$ cat src/rtl/count_sched_pkg.sv
// count_sched_pkg: shared state type, default sizes and term slice helper
package count_sched_pkg;
  typedef enum logic [1:0] {IDLE, RUN, DONE} state_t;
  localparam int NREQ_D = 4;
  localparam int CW_D = 3;
  function automatic logic [7:0] term_slice(input logic [63:0] t, input int i, input int w);
    return 8'((t >> (i * w)) & ((64'd1 << w) - 64'd1));
  endfunction
endpackage

$ cat src/rtl/count_sched_rr_pick.sv
// rr_pick: round-robin pick of the first set req bit at or after ptr
module rr_pick #(
  parameter int NREQ = 4,
  parameter int IW = 2
) (
  input  logic [NREQ-1:0] req,
  input  logic [IW-1:0]   ptr,
  output logic [NREQ-1:0] pick,
  output logic [IW-1:0]   idx
);
  logic [2*NREQ-1:0] dbl;
  logic [NREQ-1:0] rot;
  logic [IW:0] k, sum;
  always_comb begin
    dbl = {req, req} >> ptr;
    rot = dbl[NREQ-1:0];
    k = '0;
    for (int i = NREQ - 1; i >= 0; i--) k = rot[i] ? (IW+1)'(i) : k;
    sum = k + {1'b0, ptr};
    idx = (sum >= (IW+1)'(NREQ)) ? IW'(sum - (IW+1)'(NREQ)) : sum[IW-1:0];
    pick = (|req) ? (NREQ'(1) << idx) : '0;
  end
endmodule

$ cat src/rtl/count_sched.sv
// count_sched: round-robin owner of a shared counter, one run to term per grant
module count_sched
  import count_sched_pkg::*;
#(
  parameter int NREQ = NREQ_D,
  parameter int CW = CW_D
) (
  input  logic              cl,
  input  logic              r,
  input  logic [NREQ-1:0]   req,
  input  logic [NREQ*CW-1:0] term,
  output logic [NREQ-1:0]   gnt,
  output logic [CW-1:0]     cnt,
  output logic              cnt_vld,
  output logic [NREQ-1:0]   done,
  output logic              busy
);
  localparam int IW = (NREQ > 1) ? $clog2(NREQ) : 1;
  state_t st;
  logic [IW-1:0] ptr, own, pidx, nxt;
  logic [NREQ-1:0] pick;
  logic [CW-1:0] tl, tsel;
  logic armed;
  rr_pick #(.NREQ(NREQ), .IW(IW)) u_pick (.req(req), .ptr(ptr), .pick(pick), .idx(pidx));
  assign tsel = CW'(term_slice(64'(term), int'(pidx), CW));
  assign nxt = (own == IW'(NREQ - 1)) ? '0 : own + 1'b1;
  // armed holds off grants until the second edge after reset release
  always_ff @(posedge cl or posedge r) begin
    if (r) begin
      st <= IDLE;
      gnt <= '0;
      cnt <= '0;
      cnt_vld <= 1'b0;
      done <= '0;
      busy <= 1'b0;
      ptr <= '0;
      own <= '0;
      tl <= '0;
      armed <= 1'b0;
    end else begin
      armed <= 1'b1;
      done <= '0;
      case (st)
        IDLE: if (armed && |req) begin
          st <= RUN;
          gnt <= pick;
          own <= pidx;
          tl <= tsel;
          cnt <= '0;
          cnt_vld <= 1'b1;
          busy <= 1'b1;
        end
        RUN: if (!req[own]) begin
          st <= IDLE;
          gnt <= '0;
          cnt <= '0;
          cnt_vld <= 1'b0;
          busy <= 1'b0;
          ptr <= nxt;
        end else if (cnt == tl) begin
          st <= DONE;
          done <= gnt;
          gnt <= '0;
          cnt <= '0;
          cnt_vld <= 1'b0;
          ptr <= nxt;
        end else cnt <= cnt + 1'b1;
        default: begin
          st <= IDLE;
          busy <= 1'b0;
        end
      endcase
    end
  end
endmodule

$ cat config.mk
export PLATFORM = asap7
export DESIGN_NAME = count_sched
export DESIGN_NICKNAME = d
export VERILOG_FILES = /design/src/rtl/count_sched_pkg.sv /design/src/rtl/count_sched_rr_pick.sv /design/src/rtl/count_sched.sv
export SDC_FILE = /design/constraint.sdc
export NUM_CORES = 1
export LEC_CHECK = 0
export BUFFER_PORTS_ARGS = -buffer_cell BUFx3_ASAP7_75t_R
export CAP_MARGIN = 20
export CORE_MARGIN = 1
export CORE_UTILIZATION = 26
export CORNER = BC
export CTS_CLUSTER_SIZE = 16
export DETAILED_ROUTE_END_ITERATION = 8
export GPL_TIMING_DRIVEN = 0
export HOLD_SLACK_MARGIN = 3.0
export PLACE_DENSITY_LB_ADDON = 0.05
export SKIP_LAST_GASP = 1
export SYNTH_ARGS = -nofsm -noshare
export SYNTH_HDL_FRONTEND = slang
export SYNTH_HIERARCHICAL = 1
export SYNTH_MINIMUM_KEEP_SIZE = 0
export SYNTH_SLANG_ARGS = --single-unit
$ cat constraint.sdc
# times in ps, capacitances in fF
create_clock -name cl -period 300 [get_ports cl]
set_input_delay 0 -clock cl [delete_from_list [all_inputs] [get_ports cl]]
set_output_delay 0 -clock cl [all_outputs]
set_load 10 [all_outputs]
==> metrics.txt, run 1 <==
unrepaired setup endpoints after global routing no; category of the most critical setup path flop to flop; number of vias per cell 5.47; full die area 135 sq um; CTS Buffer Depth 2; YS warnings 33; number of storage elements in the synthesis netlist 23; # setup viols final 0; ordered cell list for the critical path INVx1 > BUFx6f > AO21x1 > AO21x1 > OA211x2 > BUFx2 > OA211x2 > BUFx2 > OR3x1 > BUFx2 > OAI21x1; total clock sinks 23; fin crit period 258 ps; GPL Wtd Cong 0.541; area of the core 90.3 sq um; pin count of the biggest net entering global routing 24; worst-path maximum fanout 10; fraction of layout instances using a drive strength above 1 0.401; final core utilization 0.344; number of nets in the layout 271; final slew viol count 0; final cycle utilization of the critical path 0.859; number of buffers inserted during clock tree synthesis 3; Power per Cell Area 26000 nW/um^2; status finished clean; fraction of registers with async set or reset after synthesis 1.00; worst hold-check path type primary input to asynchronous set/reset pin; cells taking the most area after synthesis DFFASRHQNx1_ASAP7_75t_R, INVx1_ASAP7_75t_R, NAND2x1_ASAP7_75t_R, AO21x1_ASAP7_75t_R, OA211x2_ASAP7_75t_R; 1st-iter DRT viols 48; slowest CP cell DFFASRHQNx1_ASAP7_75t_R; Die Span X 11.6 um; post-route standard cell area excluding fillers 31.0 sq um; cell row count 35; Worst Clk Skew 2.71 ps; Clk pwr share 0.067; root buffer cell BUFx2_ASAP7_75t_R; logic depth of the worst setup path including buffers 11; y dimension of the die 11.6 um; design internal power 0.000421 W; number of buffers added on ports 30; delay of the slowest cell on the worst path 50 ps; count of distinct cell types in the synthesized netlist 35; share of the synthesized area in the top cell type 0.362; most frequently used cell type in the post-synthesis netlist INVx1_ASAP7_75t_R; Static Leak 15.7 nW; starting density of the core 0.266; number of placed I/O pins 31; area of the mapped netlist 24.1 sq um; antenna-violating nets left 0; Post-route DRC 0; post-synthesis sequential area ratio 0.362; Sequential Power Share 0.263; M4 layer wire length in the routed design 23 um; Final Hold Vio Count 0; arrival time of data at the critical path endpoint 281 ps; slack of the worst reg-to-reg path 42 ps; Post-CTS Setup Repair Bufs 0; 1st-pass router iterations 2; number of standard cells after synthesis 181; total track usage 0.0444; cell area reported after detailed placement 29.7 sq um; Most Frequent Cell on Critical Path BUFx2_ASAP7_75t_R; Max IR drop VDD 4.78 mV; cell taking the most area after synthesis DFFASRHQNx1_ASAP7_75t_R; estimated wirelength of the detail-placed design 379 um; part of the power in combinational logic 0.670; Detailed Route WL 482 um; total gr overflow 0; M2 Routed Length 223 um; Clock Latency Late Sink 36 ps; routed wire length per instance 1.50 um; top cell family by delay on the critical path compound AO/OA/AOI/OAI gates; depth of the CTS H-tree 1; sort of element at the start of the critical path flop; number of global-route vias before repair 1623; CTS tree done; Worst Path Buf+Inv 5; total length of routed M3 wires 224 um; global-route wire length before repair 784 um; Max-slew headroom 0.546; cells on worst reg2reg path 11; post-cts sizing count 0; most common flop cell mapped by yosys DFFASRHQNx1_ASAP7_75t_R; overall via count from detail_route 1760; proportion of total power due to net switching 0.479; data required time at the worst endpoint 324 ps; Slew @ Worst Pin 145 ps; Antenna Cells 0; growth of design area from synthesis to finish 29.0%; setup total negative slack 0 ps; clock-pin slew of the registers on the worst-case setup and hold paths 29 ps; Psw 0.000387 W; endpoint class of the critical path flop; leading cell types by count after synthesis INVx1_ASAP7_75t_R, DFFASRHQNx1_ASAP7_75t_R, NAND2x1_ASAP7_75t_R; cts-stage hold buffer count 14; maxcap violations 0; topmost layer with routed signal wires M5; highest attainable clock frequency 3880 MHz; Avg Synthesized Cell Area 0.133 sq um
through the flow:
step	setup WS [ps]	hold WS, ps	total power (W)	instances
5_1_grt	34.3	6.66	0.000840	322
4_1_cts	42.0	7.18	0.000814	322
6_report	42.3	5.71	0.000808	322
2_1_floorplan	79.9	17.8	0.000661	204
3_3_place_gp	69.0	37.9	0.000746	304
3_5_place_dp	70.8	37.8	0.000745	304
sequential cells by signal, summed over array words and instances (netlist names):
register,cells
done,4
gnt,4
cnt,3
tl,3
own,2
ptr,2
st,2
armed,1
busy,1
cnt_vld,1
worst min-delay path, stage by stage:
cell and delay, ps:
BUFx2_ASAP7_75t_R 11, BUFx3_ASAP7_75t_R 11, INVx1_ASAP7_75t_R 52
cell families (layout without fill, tap and decap cells):
logic type | Yosys count | after routing | share of synthesized area
other | 1 | 24 | 0.00182
flip-flops | 23 | 23 | 0.362
XOR/XNOR | 4 | 4 | 0.0267
AND/OR/NAND/NOR | 55 | 55 | 0.222
buffers and inverters | 45 | 93 | 0.109
AO/OA/AOI/OAI | 53 | 53 | 0.278
per-layer routing:
metal	global-route usage	vias to the layer above
M5	0.0122	0
M4	0.0112	10
M2	0.109	969
M7	0	-
M1	-	727
M6	0	0
M3	0.0844	54
final cells by class:
cell class                 count  area [sq um]
tie                           24          1.05
clock buffer                   4         0.292
sequential                    23          8.72
inverter                      38          1.76
tap                           70          2.04
timing repair buffer          44          3.65
buffer                         7         0.860
multi-input combinational    112          12.7
fill                         510          59.3
path summary, 6_finish.rpt:
check / startpoint / end
max: ptr[0] / tl[0]
min: r / cnt[1]
max in group asynchronous: r / ptr[1]
min in group cl: term[6] / tl[0]
max reg2reg: ptr[0] / tl[0]
min reg2reg: ptr[1] / ptr[1]
cell usage in the layout, fill, tap and decap left out, types with 6 or more instances in the layout:
cell type                Yosys  layout
TIEHIx1_ASAP7_75t_R          1      24
OAI21x1_ASAP7_75t_R          7       7
BUFx3_ASAP7_75t_R            1      31
OR3x1_ASAP7_75t_R            7       7
INVx1_ASAP7_75t_R           34      34
DFFASRHQNx1_ASAP7_75t_R     23      23
OR2x2_ASAP7_75t_R            6       6
OA211x2_ASAP7_75t_R          8       8
AO21x1_ASAP7_75t_R          12      12
NOR2x1_ASAP7_75t_R           6       6
OA21x2_ASAP7_75t_R           7       7
BUFx2_ASAP7_75t_R            1      19
NAND2x1_ASAP7_75t_R         15      15
power groups by stage:
stage | Sequential (W) | Combinational [W] | Clock, W
after floorplan | 0.000208 | 0.000453 | 0
after global placement | 0.000217 | 0.000528 | 0
after detailed placement | 0.000216 | 0.000528 | 0
after CTS | 0.000213 | 0.000545 | 0.0000555
after global routing | 0.000217 | 0.000564 | 0.0000587
final | 0.000212 | 0.000542 | 0.0000540
No activity file was read; power rests on OpenSTA's default activity.
==> inputs of run 2 (changes only) <==
Settings changed: PLACE_DENSITY from default to 0.54, PLACE_DENSITY_LB_ADDON 0.05 to default.
==> run 2 against run 1 <==
Net effect: cell count unchanged; worst setup slack improved by 0.47 ps; combinational power about the same; highest routed layer unchanged.
==> metrics.txt, run 2 (synthesis gave the netlist of run 1 again) <==
maxcap violations 0 (unchanged); worst hold-check path type primary input to asynchronous set/reset pin (unchanged); final std cells w/o fill 322 (unchanged); ordered cell list for the critical path INVx1 > BUFx6f > AO21x1 > AO21x1 > OA211x2 > BUFx2 > OA211x2 > BUFx2 > OR3x1 > BUFx2 > OAI21x1 (unchanged); 1st-pass router iterations 3 (was 2); full die area 135 sq um (unchanged); Worst Path Buf+Inv 5 (unchanged); slowest CP cell DFFASRHQNx1_ASAP7_75t_R (unchanged); Static Leak 15.9 nW (was 15.7 nW); worst-path maximum fanout 10 (unchanged); overall via count from detail_route 1750 (was 1760); routed wire length per instance 1.38 um (was 1.50 um); Detailed Route WL 445 um (was 482 um); CTS tree done (unchanged); number of placed I/O pins 31 (unchanged); category of the most critical setup path flop to flop (unchanged); setup total negative slack 0 ps (unchanged); top cell family by delay on the critical path compound AO/OA/AOI/OAI gates (unchanged); data required time at the worst endpoint 323 ps (was 324 ps); status finished clean (unchanged); # setup viols final 0 (unchanged); starting density of the core 0.266 (unchanged); # fillers 476 (was 510); Most Frequent Cell on Critical Path BUFx2_ASAP7_75t_R (unchanged); Clock Latency Late Sink 36 ps (about the same); GPL Wtd Cong 0.545 (was 0.541); estimated wirelength of the detail-placed design 362 um (was 379 um); pin count of the biggest net entering global routing 24 (unchanged); Final Hold Vio Count 0 (unchanged); Die Span X 11.6 um (unchanged); fin crit period 257 ps (was 258 ps); Max IR drop VDD 5.52 mV (was 4.78 mV); Post-route DRC 0 (unchanged); global-route wire length before repair 759 um (was 784 um); number of nets in the layout 271 (unchanged); antenna-violating nets left 0 (unchanged); post-cts sizing count 0 (unchanged); start point of the critical path ptr[0] (unchanged); area of the core 90.3 sq um (unchanged); Worst Clk Skew 3.35 ps (was 2.71 ps); total track usage 0.0418 (was 0.0444); Post-CTS Setup Repair Bufs 0 (unchanged); launching point of the worst reg2reg path ptr[0] (unchanged); delay of the slowest cell on the worst path 49 ps (was 50 ps); final core utilization 0.345 (was 0.344); sort of element at the start of the critical path flop (unchanged); total clock sinks 23 (unchanged); highest attainable clock frequency 3890 MHz (was 3880 MHz); Antenna Cells 0 (unchanged); 1st-iter DRT viols 66 (was 48); number of global-route vias before repair 1682 (was 1623); overall power 0.000824 W (was 0.000808 W); Slew @ Worst Pin 143 ps (was 145 ps); Placed Cells 304 (unchanged); Max-slew headroom 0.554 (was 0.546); final cycle utilization of the critical path 0.858 (was 0.859); largest registers done: 4 flops, gnt: 4 flops (unchanged); growth of design area from synthesis to finish 29.7% (was 29.0%); depth of the CTS H-tree 1 (unchanged); unrepaired setup endpoints after global routing no (unchanged); arrival time of data at the critical path endpoint 280 ps (was 281 ps); fraction of layout instances using a drive strength above 1 0.401 (unchanged); CTS Buffer Depth 2 (unchanged); Power per Cell Area 26400 nW/um^2 (was 26000 nW/um^2); endpoint class of the critical path flop (unchanged); number of vias per cell 5.43 (was 5.47); cell row count 35 (unchanged); total gr overflow 0 (unchanged); number of buffers added on ports 30 (unchanged); number of buffers inserted during clock tree synthesis 3 (unchanged); highest-count cells in the layout ignoring fill and taps INVx1_ASAP7_75t_R, BUFx3_ASAP7_75t_R, TIEHIx1_ASAP7_75t_R, DFFASRHQNx1_ASAP7_75t_R, BUFx2_ASAP7_75t_R (unchanged); most common cell after layout, fill and taps aside INVx1_ASAP7_75t_R (unchanged); cts-stage hold buffer count 14 (unchanged); final slew viol count 0 (unchanged); y dimension of the die 11.6 um (unchanged); root buffer cell BUFx2_ASAP7_75t_R (unchanged); clock-pin slew of the registers on the worst-case setup and hold paths 29 ps (about the same)
-- run 2: routing by layer --
metal	track usage	wire, um	vias up
M1	-	-	727
M2	0.0980	190	936
M3	0.0810	209	73
M4	0.0103	31	14
M5	0.0147	13	0
M6	0	0	0
M7	0	0	-
-- run 2: metrics by stage --
step	worst slack (ps)	instance area [sq um]	hold slack [ps]
after floorplan	79.9	25.1	17.8
after global placement	70.5	29.7	36.7
after detailed placement	70.3	29.7	36.9
after CTS	42.3	31.2	5.20
after global routing	35.3	31.2	8.20
final	42.7	31.2	5.37
-- run 2: path summary, 6_finish.rpt --
| check | slack [ps] | endpoint | depth (start not counted) |
|---|---|---|---|
| min reg2reg | 39 | ptr[0] | 1 |
| max | 43 | tl[2] | 11 |
| min in group cl | 8 | tl[2] | 6 |
| min | 5 | done[1] | 3 |
| max in group asynchronous | 269 | own[0] | 3 |
| max reg2reg | 43 | tl[2] | 11 |
-- run 2: power by group --
| part | switching [W] | internal (W) | total (W) |
|---|---|---|---|
| logic | 0.000300 | 0.000239 | 0.000540 |
| registers | 0.0000488 | 0.000163 | 0.000212 |
| clock network | 0.0000358 | 0.0000363 | 0.0000721 |
-- run 2: worst min-delay path: stages --
cell,delay (ps)
BUFx2_ASAP7_75t_R,11
BUFx3_ASAP7_75t_R,11
INVx1_ASAP7_75t_R,53
-- run 2: area by class of cell --
class / count / area [sq um] / share of cell area
multi-input cells: 112 / 12.7 / 0.406
flip-flops and latches: 23 / 8.72 / 0.279
repair buffers: 44 / 3.65 / 0.117
well taps: 70 / 2.04 / 0.0654
inverters: 38 / 1.76 / 0.0565
tie cells: 24 / 1.05 / 0.0336
plain buffers: 7 / 0.860 / 0.0276
clock buffers: 4 / 0.452 / 0.0145
==> inputs of run 3 (changes only) <==
Settings changed: HOLD_SLACK_MARGIN 3.0 to default.
Clock period 300 ps to 330 ps, I/O delays scaled along.
==> run 3 against run 2 <==
Net effect: first-iteration DRC count down 4.5%; clock-buffer cell count is the same; global-route usage unchanged; die area stayed put; utilization is 0.081 points lower; cell count down 0.31%; flip-flop and latch count is the same; via count fell by 0.29%.
==> metrics.txt, run 3 (synthesis gave the netlist of run 1 again) <==
Slew @ Worst Pin 143 ps (about the same); setup total negative slack 0 ps (unchanged); full die area 135 sq um (unchanged); overall via count from detail_route 1745 (was 1750); hold path startpoint req[2]; 1st-iter DRT viols 63 (was 66); Sequential Power Share 0.258 (about the same); global-route wire length before repair 759 um (unchanged); Detailed Route WL 445 um (unchanged); multi-input combinational cell area 12.7 sq um (unchanged); fraction of layout instances using a drive strength above 1 0.398 (was 0.401); # fillers 475 (was 476); final slew viol count 0 (unchanged); CTS tree done (unchanged); cells on worst reg2reg path 11 (unchanged); status finished clean (unchanged); antenna-violating nets left 0 (unchanged); part of the power in combinational logic 0.655 (about the same); Die Span X 11.6 um (unchanged); Antenna Cells 0 (unchanged); design internal power 0.000399 W (was 0.000439 W); area of the core 90.3 sq um (unchanged); Post-CTS Setup Repair Bufs 0 (unchanged); Storage cell area 8.72 sq um (unchanged); Static Leak 15.9 nW (about the same); growth of design area from synthesis to finish 29.4% (was 29.7%); fin crit period 257 ps (about the same); clock-pin slew of the registers on the worst-case setup and hold paths 29 ps (about the same); maxcap violations 0 (unchanged); highest attainable clock frequency 3890 MHz (about the same); number of buffers added on ports 30 (unchanged); unrepaired setup endpoints after global routing no (unchanged); number of placed I/O pins 31 (unchanged); # setup viols final 0 (unchanged); routed wire length per instance 1.39 um (was 1.38 um); arrival time of data at the critical path endpoint 280 ps (about the same); data required time at the worst endpoint 353 ps (was 323 ps); Hold Path Sink gnt[2]; final cycle utilization of the critical path 0.779 (was 0.858); Clock Latency Late Sink 36 ps (about the same); number of nets in the layout 270 (was 271); category of the most critical setup path flop to flop (unchanged); worst hold-check path type primary input to flop (was primary input to asynchronous set/reset pin); launching point of the worst reg2reg path ptr[0] (unchanged); pin count of the biggest net entering global routing 24 (unchanged); root buffer cell BUFx2_ASAP7_75t_R (unchanged); CTS Buffer Depth 2 (unchanged); cell area reported after detailed placement 29.7 sq um (unchanged); proportion of total power due to net switching 0.467 (about the same); number of buffers inserted during clock tree synthesis 3 (unchanged); 1st-pass router iterations 3 (unchanged); largest registers done: 4 flops, gnt: 4 flops (unchanged); total gr overflow 0 (unchanged); highest-count cells in the layout ignoring fill and taps INVx1_ASAP7_75t_R, BUFx3_ASAP7_75t_R, TIEHIx1_ASAP7_75t_R, DFFASRHQNx1_ASAP7_75t_R, BUFx2_ASAP7_75t_R (unchanged); Power per Cell Area 24100 nW/um^2 (was 26400 nW/um^2); Max IR drop VDD 5.01 mV (was 5.52 mV); post-route standard cell area excluding fillers 31.1 sq um (was 31.2 sq um); slack of the worst reg-to-reg path 73 ps (was 43 ps); Worst Clk Skew 3.36 ps (was 3.35 ps); number of vias per cell 5.44 (was 5.43); sort of element at the start of the critical path flop (unchanged); y dimension of the die 11.6 um (unchanged); total clock sinks 23 (unchanged); estimated wirelength of the detail-placed design 362 um (unchanged); post-cts sizing count 0 (unchanged); Max-slew headroom 0.554 (about the same); Psw 0.000350 W (was 0.000385 W); hold path depth 5; depth of the CTS H-tree 1 (unchanged); Clk pwr share 0.087 (about the same); GPL Wtd Cong 0.545 (unchanged); Post-route DRC 0 (unchanged); endpoint class of the critical path flop (unchanged); cell row count 35 (unchanged); starting density of the core 0.266 (unchanged); cts-stage hold buffer count 13 (was 14); most common cell after layout, fill and taps aside INVx1_ASAP7_75t_R (unchanged); worst-path maximum fanout 10 (unchanged); number of global-route vias before repair 1675 (was 1682); Final Hold Vio Count 0 (unchanged); end of the worst register-to-register path tl[2] (unchanged); total track usage 0.0418 (unchanged)
==> run 3: changes by cell type in the layout (fill, tap and decap cells not counted) <==
cell               before  now
BUFx2_ASAP7_75t_R      18   17
==> run 3: worst max-delay path, cell delays in order, from the launching register on <==
cell                     delay, ps
DFFASRHQNx1_ASAP7_75t_R         49
INVx1_ASAP7_75t_R               11
BUFx6f_ASAP7_75t_R              17
AO21x1_ASAP7_75t_R              16
AO21x1_ASAP7_75t_R              14
OA211x2_ASAP7_75t_R             31
BUFx2_ASAP7_75t_R               26
OA211x2_ASAP7_75t_R             25
BUFx2_ASAP7_75t_R               14
OR3x1_ASAP7_75t_R               19
BUFx2_ASAP7_75t_R               15
OAI21x1_ASAP7_75t_R              5
==> run 3: power groups by stage <==
stage                     combinational [W]   clock, W  sequential, W
after CTS                          0.000492  0.0000674       0.000194
final                              0.000490  0.0000655       0.000193
after global routing               0.000511  0.0000696       0.000197
after detailed placement           0.000477          0       0.000196
after global placement             0.000476          0       0.000196
after floorplan                    0.000412          0       0.000189
==> run 3: layout make-up <==
cell class,instances,area share
Timing Repair Buffer,43,0.115
Tie cell,24,0.0337
Clock buffer,4,0.0145
Sequential cell,23,0.280
Multi-Input combinational cell,112,0.407
Buffer,7,0.0276
Tap cell,70,0.0656
Inverter,38,0.0567
==> run 3: how the worst max path moves through the flow <==
stage | start | to | slack, ps | cells after the start
after floorplan | ptr[0] | tl[0] | 110 | 9
after global placement | ptr[0] | tl[1] | 100 | 9
after detailed placement | ptr[0] | tl[1] | 100 | 9
after CTS | ptr[0] | tl[1] | 72 | 12
after global routing | ptr[0] | tl[0] | 65 | 11
final | ptr[0] | tl[2] | 73 | 11
==> run 3: layer usage <==
metal	track usage	up-vias	wire, um
M7	0	-	0
M6	0	0	0
M5	0.0147	0	13
M4	0.0103	14	29
M3	0.0810	71	210
M2	0.0980	935	192
M1	-	725	-
==> run 3: through the flow <==
| step | std cells | total power [W] | util | setup WS (ps) | hold slack [ps] |
|---|---|---|---|---|---|
| 2_1_floorplan | 204 | 0.000601 | - | 110 | 17.8 |
| 3_3_place_gp | 304 | 0.000672 | 0.329 | 100 | 36.7 |
| 3_5_place_dp | 304 | 0.000673 | 0.329 | 100 | 36.9 |
| 4_1_cts | 321 | 0.000753 | 0.345 | 72.3 | 1.67 |
| 5_1_grt | 321 | 0.000777 | 0.345 | 65.3 | 3.41 |
| 6_report | 321 | 0.000749 | 0.345 | 72.8 | 3.36 |
